[config.mk]
export PLATFORM = ihp-sg13g2
export DESIGN_NAME = aes_round_ctrl_flat
export DESIGN_NICKNAME = d
export VERILOG_FILES = /design/src/rtl/aes_round_ctrl_if.sv /design/src/rtl/aes_round_ctrl.sv /design/src/flat_wrapper.sv
export SDC_FILE = /design/constraint.sdc
export NUM_CORES = 1
export LEC_CHECK = 0
export BUFFER_PORTS_ARGS = -buffer_cell sg13g2_buf_2
export CORE_MARGIN = 24
export CORE_UTILIZATION = 40
export DETAILED_ROUTE_END_ITERATION = 8
export PLACE_DENSITY = 0.59
export SYNTH_ARGS = -nofsm -noshare
export SYNTH_HDL_FRONTEND = slang
export SYNTH_SLANG_ARGS = --single-unit
export TNS_END_PERCENT = 30
[constraint.sdc]
create_clock -name ClkxCI -period 1.1 [get_ports ClkxCI]
set_clock_uncertainty 0.2 [all_clocks]
set_input_delay 0.275 -clock ClkxCI [delete_from_list [all_inputs] [get_ports ClkxCI]]
set_output_delay 0.275 -clock ClkxCI [all_outputs]
set_load 0.05 [all_outputs]
[src/rtl/aes_round_ctrl_if.sv]
// Control/status bundle between the AES round controller and its environment
// (start/abort requester and the round-constant stage).
interface aes_round_ctrl_if;
  logic       StartxSI;
  logic       AbortxSI;
  logic       RconLastxSI;
  logic       RconFinishedxSI;
  logic       RconNextxSO;
  logic       RconActivexSO;
  logic       LoadxSO;
  logic       SboxEnxSO;
  logic       MixColEnxSO;
  logic       BusyxSO;
  logic       DonexSO;
  logic       ErrorxSO;
  logic [3:0] RoundxDO;

  modport master (
    output StartxSI, AbortxSI, RconLastxSI, RconFinishedxSI,
    input  RconNextxSO, RconActivexSO, LoadxSO, SboxEnxSO, MixColEnxSO,
           BusyxSO, DonexSO, ErrorxSO, RoundxDO
  );

  modport slave (
    input  StartxSI, AbortxSI, RconLastxSI, RconFinishedxSI,
    output RconNextxSO, RconActivexSO, LoadxSO, SboxEnxSO, MixColEnxSO,
           BusyxSO, DonexSO, ErrorxSO, RoundxDO
  );
endinterface

[src/rtl/aes_round_ctrl.sv]
// AES round sequencer: steps ten rounds of CYC_PER_ROUND cycles, drives the
// external rcon stage and cross-checks its last/finished flags.
module aes_round_ctrl #(
  parameter int unsigned CYC_PER_ROUND = 20,
  parameter int unsigned RCON_CYC      = 0
) (
  input  logic           ClkxCI,
  input  logic           RstxRI,
  aes_round_ctrl_if.slave bus
);

  typedef enum logic [2:0] {IDLE, LOAD, ROUND, DONE, FLUSH} state_e;

  localparam logic [4:0] CNT_LAST = 5'(CYC_PER_ROUND - 1);
  localparam logic [4:0] CNT_RCON = 5'(RCON_CYC);

  state_e     state_q, state_d;
  logic [4:0] CntxDP, cnt_d;
  logic [3:0] RndxDP, rnd_d;
  logic       err_q, err_d;
  logic       end_of_round;

  assign end_of_round = (state_q == ROUND) && (CntxDP == CNT_LAST);

  always_comb begin
    state_d = state_q;
    cnt_d   = CntxDP;
    rnd_d   = RndxDP;
    err_d   = err_q;
    unique case (state_q)
      IDLE: begin
        if (bus.StartxSI && !bus.AbortxSI) begin
          state_d = LOAD;
          if (!bus.RconFinishedxSI) err_d = 1'b1;
        end
      end
      LOAD: begin
        cnt_d   = '0;
        rnd_d   = 4'd1;
        state_d = ROUND;
      end
      ROUND: begin
        cnt_d = end_of_round ? '0 : CntxDP + 5'd1;
        // rcon reaching its last value early is a sequencing fault in any cycle
        if (bus.RconLastxSI && (RndxDP != 4'd10)) begin
          err_d   = 1'b1;
          state_d = FLUSH;
        end else if (end_of_round) begin
          if (bus.RconLastxSI) begin
            state_d = DONE;
          end else if (RndxDP == 4'd10) begin
            err_d   = 1'b1;
            state_d = FLUSH;
          end else begin
            rnd_d = RndxDP + 4'd1;
          end
        end
      end
      DONE: begin
        state_d = IDLE;
        if (!bus.RconFinishedxSI) err_d = 1'b1;
      end
      FLUSH: begin
        if (bus.RconFinishedxSI) state_d = IDLE;
      end
      default: state_d = IDLE;
    endcase
    if (bus.AbortxSI && (state_q inside {LOAD, ROUND, DONE})) state_d = FLUSH;
  end

  always_ff @(posedge ClkxCI) begin
    if (RstxRI) begin
      state_q <= IDLE;
      CntxDP  <= '0;
      RndxDP  <= '0;
      err_q   <= 1'b0;
    end else begin
      state_q <= state_d;
      CntxDP  <= cnt_d;
      RndxDP  <= rnd_d;
      err_q   <= err_d;
    end
  end

  // FLUSH keeps stepping rcon until it is back at its idle value
  assign bus.RconNextxSO   = (state_q == LOAD) || end_of_round ||
                             ((state_q == FLUSH) && !bus.RconFinishedxSI);
  assign bus.RconActivexSO = (state_q == ROUND) && (CntxDP == CNT_RCON);
  assign bus.LoadxSO       = (state_q == LOAD);
  assign bus.SboxEnxSO     = (state_q == ROUND);
  assign bus.MixColEnxSO   = (state_q == ROUND) && !bus.RconLastxSI;
  assign bus.BusyxSO       = (state_q != IDLE);
  assign bus.DonexSO       = (state_q == DONE);
  assign bus.ErrorxSO      = err_q;
  assign bus.RoundxDO      = (state_q == ROUND) ? RndxDP : '0;

endmodule

[src/flat_wrapper.sv]
// flat-port wrapper written by rule: the top's interface ports become plain ports
module aes_round_ctrl_flat 
#(
  parameter int unsigned CYC_PER_ROUND = 20,
  parameter int unsigned RCON_CYC      = 0
)
  (ClkxCI, RstxRI, bus_StartxSI, bus_AbortxSI, bus_RconLastxSI, bus_RconFinishedxSI, bus_RconNextxSO, bus_RconActivexSO, bus_LoadxSO, bus_SboxEnxSO, bus_MixColEnxSO, bus_BusyxSO, bus_DonexSO, bus_ErrorxSO, bus_RoundxDO);
  aes_round_ctrl_if bus_i ();
  input  logic ClkxCI;
  input  logic RstxRI;
  input wire logic [$bits(bus_i.StartxSI)-1:0] bus_StartxSI;
  input wire logic [$bits(bus_i.AbortxSI)-1:0] bus_AbortxSI;
  input wire logic [$bits(bus_i.RconLastxSI)-1:0] bus_RconLastxSI;
  input wire logic [$bits(bus_i.RconFinishedxSI)-1:0] bus_RconFinishedxSI;
  output wire logic [$bits(bus_i.RconNextxSO)-1:0] bus_RconNextxSO;
  output wire logic [$bits(bus_i.RconActivexSO)-1:0] bus_RconActivexSO;
  output wire logic [$bits(bus_i.LoadxSO)-1:0] bus_LoadxSO;
  output wire logic [$bits(bus_i.SboxEnxSO)-1:0] bus_SboxEnxSO;
  output wire logic [$bits(bus_i.MixColEnxSO)-1:0] bus_MixColEnxSO;
  output wire logic [$bits(bus_i.BusyxSO)-1:0] bus_BusyxSO;
  output wire logic [$bits(bus_i.DonexSO)-1:0] bus_DonexSO;
  output wire logic [$bits(bus_i.ErrorxSO)-1:0] bus_ErrorxSO;
  output wire logic [$bits(bus_i.RoundxDO)-1:0] bus_RoundxDO;
  assign bus_i.StartxSI = bus_StartxSI;
  assign bus_i.AbortxSI = bus_AbortxSI;
  assign bus_i.RconLastxSI = bus_RconLastxSI;
  assign bus_i.RconFinishedxSI = bus_RconFinishedxSI;
  assign bus_RconNextxSO = bus_i.RconNextxSO;
  assign bus_RconActivexSO = bus_i.RconActivexSO;
  assign bus_LoadxSO = bus_i.LoadxSO;
  assign bus_SboxEnxSO = bus_i.SboxEnxSO;
  assign bus_MixColEnxSO = bus_i.MixColEnxSO;
  assign bus_BusyxSO = bus_i.BusyxSO;
  assign bus_DonexSO = bus_i.DonexSO;
  assign bus_ErrorxSO = bus_i.ErrorxSO;
  assign bus_RoundxDO = bus_i.RoundxDO;
  aes_round_ctrl #(.CYC_PER_ROUND(CYC_PER_ROUND), .RCON_CYC(RCON_CYC)) u_core (.ClkxCI(ClkxCI), .RstxRI(RstxRI), .bus(bus_i));
endmodule
== Word-level counts from Yosys, hierarchy flattened ==
Cells that the tools add are included.
Widths: inputs -> output; s select.

* Register bits after elaboration: 13
* Bits in latches: 0
* Bits in writable memories: 0
* Bits in read-only memories: 0
* Output and inout port bits: 12
* Word-level logic and storage cells: 74
* Memories kept: 0

* Add/subtract/negate cells: 2
* $mul: 0
* Divide/modulo/power cells: 0
* $lt $le $gt $ge: 0
* Equal/unequal tests: 21
* Shift operators: 0
* Muxes and demuxes: 23
* Bitwise operators: 0
* Reductions and logical operators: 23

{| class="wikitable"
|+ Operators by type and width
! kind !! count
|-
| $mux 3 || 7
|-
| $mux 4 || 5
|-
| $pmux 3 s4 || 1
|-
| $pmux 5 s2 || 1
|-
| $reduce_and 5->1 || 2
|-
| $ne 3x1->1 const B || 3
|-
| $reduce_bool 3->1 || 3
|-
| $ne 2x2->1 const B || 4
|-
| $pmux 4 s2 || 1
|-
| $reduce_and 4->1 || 2
|-
| $logic_and 1x1->1 || 7
|-
| $eq 3x2->1 const B || 2
|-
| $mux 1 || 6
|-
| $ne 3x2->1 const B || 2
|-
| $add 5x1->5 const B || 1
|-
| $eq 5x5->1 const B || 1
|-
| $logic_not 5->1 || 1
|-
| $mux 5 || 1
|-
| $ne 5x2->1 const B || 1
|-
| $add 4x1->4 const B || 1
|-
| $eq 4x4->1 const B || 1
|-
| $ne 2x1->1 const B || 2
|-
| $ne 4x1->1 const B || 1
|-
| $ne 4x2->1 const B || 1
|-
| 9 further kinds || 12
|}

== Longest topological paths before layout ==
Gate-level depths: netlist of run 1.

* Word-level depth: 7
* Depth in mapped cells: 7
* Depth with buffers taken out: 6

== Least setup slack after synthesis of run 1 ==
Ideal clock, no wire load.

* Path kind: reg2out
* Start point: register u_core.state_q[2]
* End point: output port bus_RconActivexSO
* Data arrival time: 1.394 ns
* Data required time: 0.625 ns
* Setup slack: -0.769 ns
* Stages on the path, launching flop included: 7
* Buffers on the path: 1
* Cells stage by stage: dfrbpq_1 nor2_1 nand2_1 inv_1 buf_2 nand2b_1 nor4_1

* Word-level cells in the longest chain between the ends: 2

{| class="wikitable"
|+ RTL lines
! what !! line !! source
|-
| start, declared || aes_round_ctrl.sv:17 || <nowiki>state_e state_q, state_d;</nowiki>
|-
| start signal, assigned || aes_round_ctrl.sv:78 || <nowiki>state_q <= state_d;</nowiki>
|-
| $eq 3x2->1 || n/a ||
|-
| via bus_SboxEnxSO || flat_wrapper.sv:18 || <nowiki>output wire logic [$bits(bus_i.SboxEnxSO)-1:0] bus_SboxEnxSO;</nowiki>
|-
| $logic_and 1x1->1 || aes_round_ctrl.sv:88 || <nowiki>assign bus.RconActivexSO = (state_q == ROUND) && (CntxDP == CNT_RCON);</nowiki>
|-
| end, declared || flat_wrapper.sv:16 || <nowiki>output wire logic [$bits(bus_i.RconActivexSO)-1:0] bus_RconActivexSO;</nowiki>
|}

The timed path passes the listed nets, and every way through them passes these cells.

== Final worst setup path of run 1 ==
* Start point: register u_core.CntxDP[0]
* End point: output port bus_RconNextxSO

* Word-level cells in the longest chain between the ends: 4

{| class="wikitable"
|+ RTL lines
! what !! line !! source
|-
| start, declared || aes_round_ctrl.sv:18 || <nowiki>logic [4:0] CntxDP, cnt_d;</nowiki>
|-
| start signal, assigned || aes_round_ctrl.sv:79 || <nowiki>CntxDP <= cnt_d;</nowiki>
|-
| $eq 5x5->1 || aes_round_ctrl.sv:23 || <nowiki>assign end_of_round = (state_q == ROUND) && (CntxDP == CNT_LAST);</nowiki>
|-
| $logic_and 1x1->1 || aes_round_ctrl.sv:23 ||
|-
| $logic_or 1x1->1 (2 in a row) || aes_round_ctrl.sv:86 || <nowiki>assign bus.RconNextxSO = (state_q == LOAD) || end_of_round ||</nowiki>
|-
| end, declared || flat_wrapper.sv:15 || <nowiki>output wire logic [$bits(bus_i.RconNextxSO)-1:0] bus_RconNextxSO;</nowiki>
|}

Every way passes these cells.

==> results of run 1 <==
-- sequential cells by signal, summed over array words and instances (netlist names) --
register and cells:
u_core.RndxDP 4, u_core.bus.ErrorxSO 1, u_core.CntxDP 5, u_core.state_q 3
-- per-layer routing --
layer	vias to the layer above	GRT usage	wire, µm
Metal1	557	-	-
Metal5	-	0	0
Metal2	468	0.1106	2074
Metal3	10	0.07273	1732
Metal4	0	0.004224	107
-- placed cells by master, fill, tap and decap left out, types with 2 or more instances in the layout --
cell	n
buf_1	32
buf_2	16
a21oi_1	14
tiehi	13
buf_8	12
o21ai_1	10
nor2_1	9
inv_1	7
dfrbpq_2	7
nand2_1	6
nor2_2	6
nand3_1	6
nand2b_1	6
dfrbpq_1	6
and2_1	5
buf_4	5
nor4_1	4
nor3_1	4
or2_1	3
nor2b_1	3
and2_2	2
nor4_2	2
a22oi_1	2
nand4_1	2
-- per-stage QoR --
stage / TNS [ps] / utilization / hold WS, ps / cell area [µm²]
after detailed placement: -2363 / 0.6108 / 79.26 / 2161
after floorplan: -2079 / - / 91.04 / 1715
after global placement: -2144 / 0.6108 / 77.19 / 2161
final: -4023 / 0.7051 / 26.09 / 2495
after global routing: -6169 / 0.7051 / 13.93 / 2495
after CTS: -4485 / 0.6985 / 21.24 / 2471
-- synth_stat cells, drive strengths merged --
cell | number | share of area
nor2 | 15 | 0.072
tiehi | 1 | 0.0046
buf | 3 | 0.015
or2 | 3 | 0.017
nand4 | 2 | 0.014
mux2 | 1 | 0.012
nand2b | 7 | 0.041
inv | 8 | 0.028
nand3 | 6 | 0.035
a22oi | 2 | 0.014
and2 | 7 | 0.041
nand2 | 7 | 0.032
nand3b | 1 | 0.0081
a21o | 1 | 0.0081
a21oi | 15 | 0.087
o21ai | 10 | 0.058
nor2b | 4 | 0.023
or4 | 1 | 0.0093
nor3 | 5 | 0.034
nor4 | 6 | 0.042
dfrbpq | 13 | 0.41
-- final timing paths --
check	startpoint	end	slack, ps	depth (start not counted)
worst max-delay path	u_core.CntxDP[0]$_SDFFE_PP0P_	bus_RconNextxSO	-360	6
worst min-delay path	RstxRI	u_core.bus.ErrorxSO$_SDFFE_PP0P_	30	2
worst max register to register	u_core.CntxDP[0]$_SDFFE_PP0P_	u_core.state_q[2]$_SDFFE_PP0P_	-200	6
worst min register to register	u_core.bus.ErrorxSO$_SDFFE_PP0P_	u_core.bus.ErrorxSO$_SDFFE_PP0P_	100	2
-- final cells by class --
cell class / count / area (µm²)
inverter: 8 / 50.80
multi-input combinational: 93 / 916.3
tie: 13 / 94.35
clock inverter: 1 / 5.443
sequential: 13 / 649.6
clock buffer: 3 / 27.22
timing repair buffer: 63 / 751.2
fill: 192 / 1043
-- logic make-up after synthesis --
| logic type | Yosys count | synth area share |
|---|---|---|
| muxes | 1 | 0.01159 |
| other | 1 | 0.004635 |
| DFF | 13 | 0.4067 |
| and+or+nand+nor | 64 | 0.3673 |
| AOI/OAI and AO/OA | 28 | 0.1668 |
| buffers and inverters | 11 | 0.04288 |
-- power by group --
group          internal (W)  switching (W)
Clock             0.0000579       0.000103
Sequential         0.000659     0.00000808
Combinational      0.000109       0.000142
-- timing repair --
item                                    4_1_cts  5_1_grt
endpoints found under the hold margin         0        0
setup buffers                                 7        4
pin swaps                                     5        4
resized for setup                            35        8
endpoints found under the setup margin       24       24
==> summary.txt, run 1 <==
initial antenna violation count: 0
Lkg Pwr: 81.78 nW
final period utilization: 1.324
delay-heaviest family, CP: buffers and inverters
post-synthesis instance area: 1566 µm²
Post-Place Worst Slack: -195.5 ps
# setup viols final: 23
routed vias/inst: 5.335
Placer Congestion: 0.4961
All-Layer GR Usage: 0.04567
share of cells above drive strength 1: 0.2990
clock tree root buffer cell: buf_2
final wirelength: 3.914 mm
placed cell count: 185
WL/cell: 20.18 µm
via count: 1035
vias in the first global route: 1038
H-tree depth: 1
Routed Antenna Nets: 0
Final Max Tran Viols: 0
most used cell, CP: buf_4
post-synthesis register bit count: 13
clock buffers created by TritonCTS: 3
grt total ovfl: 0
total power: 0.001079 W
Slew @ Worst Pin: 247.8 ps
slowest cell on the critical path: dfrbpq_2
DR DRC count: 0
CTS tree: done
fin cells: 194
dpl hpwl: 3.127 mm
global-route wire length before repair: 6.379 mm
clk buf depth: 2
Max IR drop VDD: 3.278 mV
Inserted Diodes: 0
FP Rows: 15
Initial Utilization: 0.4426
largest net degree at the start of global routing: 9
Clock Pin Slew Worst Setup and Hold Paths: 80 ps
Worst Hold Class: in2reg
Port Buffers: 17
Hold Buf Count CTS: 0
failing checks: setup timing
Final nets: 201
Avg Cell Area, Syn: 13.27 µm²
die width: 110.6 µm
number of DRC markers in iteration 0: 64
synth warn: 1
Worst-Skew Late Latency: 180 ps
max-cap violation count: 0
area delta synth->final: 59.33%
die outline height: 110.6 µm
relative slew slack: 0.9012
library cells used by synthesis: 24
final worst setup slack: -356.9 ps
final hold violations: 0
status: complete, but fails checks
Critical Path AT: 980 ps
CP endpoint kind: output port
crit path max fanout: 3
CP required: 620 ps
Largest stage delay, worst path: 210 ps
crit path cell chain: nand3_1 > buf_4 > nor4_2 > a21oi_1 > o21ai_1 > buf_4
f_max: 0.6864 GHz
post-synthesis instance total: 118
Core ar.: 3538 µm²
Critical Path Start Type: flop
DRT Pass-1 Iters: 4
I/O pin total: 18
Well Taps: 0
max-fanout violation count: 0
PwrDens: 432.7 nW/µm²
WS Path Type: reg2out
number of clock sinks: 13
die area: 12220 µm²
RSZ-0062 raised after global routing: true
Final Critical Period: 1457 ps
Seq/Total Area, Yosys: 0.4067
Bufs and invs on worst path: 2
Note: power is estimated with default switching activity, not from simulation.
==> inputs of run 2 (changes only) <==
BUFFER_PORTS_ARGS = -buffer_cell sg13g2_buf_1   (was -buffer_cell sg13g2_buf_2)
==> summary.txt, run 2 (synthesized netlist as in run 1, its figures left out) <==
Pint: 0.0008492 W (was 0.0008265 W)
Core ar.: 3538 µm² (unchanged)
fin cells: 197 (was 194)
Worst Hold Class: in2reg (unchanged)
Inserted Diodes: 0 (unchanged)
Slew @ Worst Pin: 171.9 ps (was 247.8 ps)
Worst-Skew Late Latency: 180 ps (about the same)
Critical Path AT: 960 ps (was 980 ps)
die width: 110.6 µm (unchanged)
final wirelength: 4.198 mm (was 3.914 mm)
I/O pin total: 18 (unchanged)
final worst setup slack: -338.6 ps (was -356.9 ps)
Max IR drop VDD: 6.820 mV (was 3.278 mV)
clock tree root buffer cell: buf_2 (unchanged)
placed cell count: 182 (was 185)
Hold Buf Count CTS: 0 (unchanged)
FP Rows: 15 (unchanged)
Largest Register: u_core.CntxDP (unchanged)
Filler cells: 170 (was 192)
die outline height: 110.6 µm (unchanged)
Lkg Pwr: 78.71 nW (was 81.78 nW)
Routed Antenna Nets: 0 (unchanged)
Regs by FF count: u_core.CntxDP x5, u_core.RndxDP x4, u_core.state_q x3 (unchanged)
Clk network pwr share: 0.145 (was 0.149)
most frequent cells in the layout: buf_1 (35), buf_2 (18), buf_8 (13), tiehi (13), o21ai_1 (10) (was buf_1 (32), buf_2 (16), a21oi_1 (14))
RSZ-0062 raised after global routing: true (unchanged)
Final nets: 204 (was 201)
WS Path Type: reg2out (unchanged)
Post-Place Worst Slack: -147.2 ps (was -195.5 ps)
Clock Pin Slew Worst Setup and Hold Paths: 80 ps (about the same)
max-cap violation count: 0 (unchanged)
TNS Setup: -5259 ps (was -4023 ps)
max-fanout violation count: 0 (unchanged)
number of DRC markers in iteration 0: 85 (was 64)
largest net degree at the start of global routing: 8 (was 9)
Metal3 wire length: 1.703 mm (was 1.732 mm)
Critical Path Start Type: flop (unchanged)
final hold violations: 0 (unchanged)
FF+latch area: 647.7 µm² (was 649.6 µm²)
grt total ovfl: 0 (unchanged)
area occupied by multi-input gates: 978.0 µm² (was 916.3 µm²)
final period utilization: 1.308 (was 1.324)
Well Taps: 0 (unchanged)
PwrDens: 428.7 nW/µm² (was 432.7 nW/µm²)
DR DRC count: 0 (unchanged)
failing checks: setup timing (unchanged)
die area: 12220 µm² (unchanged)
Sw Pwr: 0.0002677 W (was 0.0002529 W)
DRT Pass-1 Iters: 4 (unchanged)
switch share: 0.2397 (was 0.2343)
global-route wire length before repair: 6.480 mm (was 6.379 mm)
Final Critical Period: 1439 ps (was 1457 ps)
Comb power frac: 0.260 (was 0.233)
commonest non-fill, non-tap cell in the layout: buf_1 (unchanged)
via count: 1122 (was 1035)
Placer Congestion: 0.4981 (was 0.4961)
CTS tree: done (unchanged)
sequential share of power: 0.596 (was 0.618)
vias in the first global route: 1092 (was 1038)
initial antenna violation count: 0 (unchanged)
WHS: 101.0 ps (was 26.09 ps)
routed vias/inst: 5.695 (was 5.335)
f_max: 0.6951 GHz (was 0.6864 GHz)
Metal4 layer wire length in the routed design: 245 µm (was 107 µm)
status: complete, but fails checks (unchanged)
CP required: 620 ps (about the same)
area delta synth->final: 66.40% (was 59.33%)
WL/cell: 21.31 µm (was 20.18 µm)
Largest register FFs: 5 (unchanged)
clk buf depth: 2 (unchanged)
number of clock sinks: 13 (unchanged)
# setup viols final: 24 (was 23)
Initial Utilization: 0.4426 (unchanged)
dpl hpwl: 2.921 mm (was 3.127 mm)
Port Buffers: 17 (unchanged)
total power: 0.001117 W (was 0.001079 W)
crit path max fanout: 2 (was 3)
H-tree depth: 1 (unchanged)
All-Layer GR Usage: 0.04659 (was 0.04567)
DRT Metal2 WL: 2.245 mm (was 2.074 mm)
CP endpoint kind: output port (unchanged)
Final Max Tran Viols: 0 (unchanged)
clock buffers created by TritonCTS: 3 (unchanged)
relative slew slack: 0.9315 (was 0.9012)
share of cells above drive strength 1: 0.3299 (was 0.2990)
-- run 2: cell types whose count changed in the layout (fill, tap and decap cells not counted), moves of 3 or more --
cell / before / now
a21oi_2: 1 / 6
buf_1: 32 / 35
a21oi_1: 14 / 9
buf_4: 5 / 1
-- run 2: final timing paths --
kind / startpoint / endpoint / slack (ps) / cells past startpoint
worst min register to register: u_core.bus.ErrorxSO$_SDFFE_PP0P_ / u_core.bus.ErrorxSO$_SDFFE_PP0P_ / 100 / 2
worst max-delay path: u_core.CntxDP[0]$_SDFFE_PP0P_ / bus_RconNextxSO / -340 / 6
worst max register to register: u_core.CntxDP[2]$_SDFFE_PP0P_ / u_core.RndxDP[3]$_SDFFE_PP0P_ / -270 / 8
worst min-delay path: RstxRI / u_core.CntxDP[0]$_SDFFE_PP0P_ / 100 / 2
-- run 2: critical path, cell delays in order (launching register included) --
cell      delay [ps]
dfrbpq_2         210
nand3_1           80
buf_4             90
nor4_2            90
a21oi_1           60
o21ai_1          130
buf_8            120
-- run 2: stage by stage --
stage | instance area, µm² | util
after floorplan | 1715 | -
after global placement | 2288 | 0.6467
after detailed placement | 2288 | 0.6467
after CTS | 2482 | 0.7015
after global routing | 2605 | 0.7364
final | 2605 | 0.7364
-- run 2: power groups by stage --
stage / Clock (W) / Sequential [W] / Combinational (W)
6_report: 0.000162 / 0.000665 / 0.000290
5_1_grt: 0.000193 / 0.000664 / 0.000311
4_1_cts: 0.000171 / 0.000665 / 0.000255
3_5_place_dp: 0 / 0.000681 / 0.000239
3_3_place_gp: 0 / 0.000681 / 0.000240
2_1_floorplan: 0 / 0.000693 / 0.000112
-- run 2: layer usage --
metal / vias to the layer above / part of all wire / track usage
Metal2: 501 / 0.53 / 0.1217
Metal5: - / 0.00095 / 0
Metal4: 2 / 0.058 / 0
Metal3: 56 / 0.41 / 0.07067
Metal1: 563 / - / -
-- run 2: what timing repair did --
| action | in CTS | in global routing |
|---|---|---|
| endpoints found under the setup margin | 24 | 25 |
| setup buffers | 8 | 4 |
| pin swaps | 7 | 13 |
| gates resized for setup | 16 | 22 |
-- run 2: final cells by class --
| class | count | area share |
|---|---|---|
| Tie cell | 13 | 0.03621 |
| Sequential cell | 13 | 0.2486 |
| Timing Repair Buffer | 66 | 0.3078 |
| Clock inverter | 1 | 0.002089 |
| Clock buffer | 3 | 0.01045 |
| Multi-Input combinational cell | 93 | 0.3753 |
| Inverter | 8 | 0.01950 |
==> inputs of run 3 (changes only) <==
clock period = 1.3 ns   (was 1.1 ns; I/O delays follow)
==> summary.txt, run 3 (synthesized netlist as in run 1, its figures left out) <==
CP startpoint: u_core.CntxDP[2]$_SDFFE_PP0P_ (was u_core.CntxDP[0]$_SDFFE_PP0P_)
clock tree root buffer cell: buf_2 (unchanged)
dpl hpwl: 2.916 mm (was 2.921 mm)
final period utilization: 1.154
most used cell, CP: buf_2
Well Taps: 0 (unchanged)
Slew @ Worst Pin: 224.0 ps (was 171.9 ps)
All-Layer GR Usage: 0.04500 (was 0.04659)
Largest register FFs: 5 (unchanged)
I/O pin total: 18 (unchanged)
CP endpoint kind: output port (unchanged)
TNS Setup: -1369 ps (was -5259 ps)
Placement Cell Area: 2190 µm² (was 2288 µm²)
FP Rows: 15 (unchanged)
Final nets: 196 (was 204)
Largest stage delay, worst path: 200 ps (was 210 ps)
grt total ovfl: 0 (unchanged)
worst reg2reg path depth: 9 (was 8)
routed vias/inst: 5.571 (was 5.695)
WHS Path Cells: 2 (unchanged)
Critical Path AT: 980 ps (was 960 ps)
Regs by FF count: u_core.CntxDP x5, u_core.RndxDP x4, u_core.state_q x3 (unchanged)
max-cap violation count: 0 (unchanged)
number of clock sinks: 13 (unchanged)
final non-filler cell area: 2500 µm² (was 2605 µm²)
final hold violations: 0 (unchanged)
Hold Buf Count CTS: 0 (unchanged)
Final Critical Period: 1501 ps
WS Path Type: reg2out (unchanged)
# setup viols final: 18 (was 24)
initial antenna violation count: 0 (unchanged)
failing checks: setup timing (unchanged)
Worst Hold Class: reg2reg (was in2reg)
die area: 12220 µm² (unchanged)
Critical R2R Launch: u_core.CntxDP[2]$_SDFFE_PP0P_ (unchanged)
Initial Utilization: 0.4426 (unchanged)
status: complete, but fails checks (unchanged)
crit path max fanout: 2 (unchanged)
commonest non-fill, non-tap cell in the layout: buf_1 (unchanged)
WHS: 106.8 ps (was 101.0 ps)
slowest cell on the critical path: dfrbpq_2 (unchanged)
Inserted Diodes: 0 (unchanged)
r2r setup slk: -110 ps (was -270 ps)
RSZ-0062 raised after global routing: true (unchanged)
die width: 110.6 µm (unchanged)
Clock Pin Slew Worst Setup and Hold Paths: 80 ps (about the same)
Post-Place Worst Slack: -57.67 ps (was -147.2 ps)
hold wc startpoint: u_core.bus.ErrorxSO$_SDFFE_PP0P_ (was RstxRI)
share of cells above drive strength 1: 0.2963 (was 0.3299)
clk buf depth: 2 (unchanged)
die outline height: 110.6 µm (unchanged)
Final Max Tran Viols: 0 (unchanged)
PwrDens: 365.8 nW/µm² (was 428.7 nW/µm²)
Core ar.: 3538 µm² (unchanged)
final wirelength: 4.088 mm (was 4.198 mm)
DRT Pass-1 Iters: 4 (unchanged)
Port Buffers: 17 (unchanged)
Max IR drop VDD: 2.245 mV (was 6.820 mV)
final worst setup slack: -200.6 ps (was -338.6 ps)
WL/cell: 21.63 µm (was 21.31 µm)
max-fanout violation count: 0 (unchanged)
Worst-Skew Late Latency: 180 ps (about the same)
vias in the first global route: 1055 (was 1092)
area delta synth->final: 59.68% (was 66.40%)
f_max: 0.6664 GHz
Hold Path Sink: u_core.bus.ErrorxSO$_SDFFE_PP0P_ (was u_core.CntxDP[0]$_SDFFE_PP0P_)
crit path cell chain: or2_1 > buf_2 > buf_2 > nor4_2 > buf_8 (was nand3_1 > buf_4 > nor4_2 > a21oi_1 > o21ai_1 > buf_8)
global-route wire length before repair: 6.343 mm (was 6.480 mm)
Finished Core Util: 0.7067 (was 0.7364)
number of DRC markers in iteration 0: 86 (was 85)
reg2reg end: u_core.RndxDP[1]$_SDFFE_PP0P_ (was u_core.RndxDP[3]$_SDFFE_PP0P_)
clock buffers created by TritonCTS: 3 (unchanged)
Routed Antenna Nets: 0 (unchanged)
CTS tree: done (unchanged)
most frequent cells in the layout: buf_1 (33), buf_8 (14), tiehi (13) (was buf_1 (35), buf_2 (18), buf_8 (13), tiehi (13), o21ai_1 (10))
Placer Congestion: 0.4955 (was 0.4981)
via count: 1053 (was 1122)
Largest Register: u_core.CntxDP (unchanged)
relative slew slack: 0.9107 (was 0.9315)
largest net degree at the start of global routing: 9 (was 8)
CP required: 770 ps (was 620 ps)
DR DRC count: 0 (unchanged)
Critical Path Start Type: flop (unchanged)
Lkg Pwr: 81.17 nW (was 78.71 nW)
H-tree depth: 1 (unchanged)
[run 3: cell types whose count changed in the layout (fill, tap and decap cells not counted), sizes merged]
cell / previous run / this run
buf: 69 / 61
[run 3: power breakdown]
group	total (W)	switching (W)	internal [W]
sequential	0.000563	0.00000583	0.000557
combinational	0.000213	0.000126	0.0000866
clock	0.000139	0.0000896	0.0000491
total	0.000915	0.000221	0.000693
[run 3: worst max-delay path, delay by kind of cell, from the launching register on]
family	cells	cell delay [ps]
DFF	1	200
and+or+nand+nor	2	280
buffers and inverters	3	310
[run 3: routing by layer]
metal   up-vias  track usage  wire length (µm)
Metal1      549            -                 -
Metal2      461       0.1171              2271
Metal3       43      0.06510              1582
Metal4        0     0.004608               235
Metal5        -            0                 0
[run 3: area by class of cell]
type,count,area (µm²)
clock buffer,3,27.22
clock inverter,1,5.443
fill,191,1038
inverter,8,52.62
multi-input combinational,93,948.9
sequential,13,649.6
tie,13,94.35
timing repair buffer,58,722.1
[run 3: stage by stage]
stage,power (W),cells
final,0.0009145,189
after global routing,0.0009553,189
after CTS,0.0009046,183
after detailed placement,0.0007535,174
after global placement,0.0007514,174
after floorplan,0.0006804,130
[run 3: worst max path at each step]
stage                             end  slack, ps  depth (start not counted)
floorplan           bus_RconActivexSO       -190                          6
global placement      bus_RconNextxSO         10                          5
detailed placement    bus_RconNextxSO        -60                          5
CTS                   bus_RconNextxSO       -220                          5
global route          bus_RconNextxSO       -280                          5
finish              bus_RconActivexSO       -200                          5
[run 3: repair_timing]
action,4_1_cts,5_1_grt
setup endpoints to repair,14,20
setup buffers,5,7
resized for setup,20,16
pin swaps,8,14
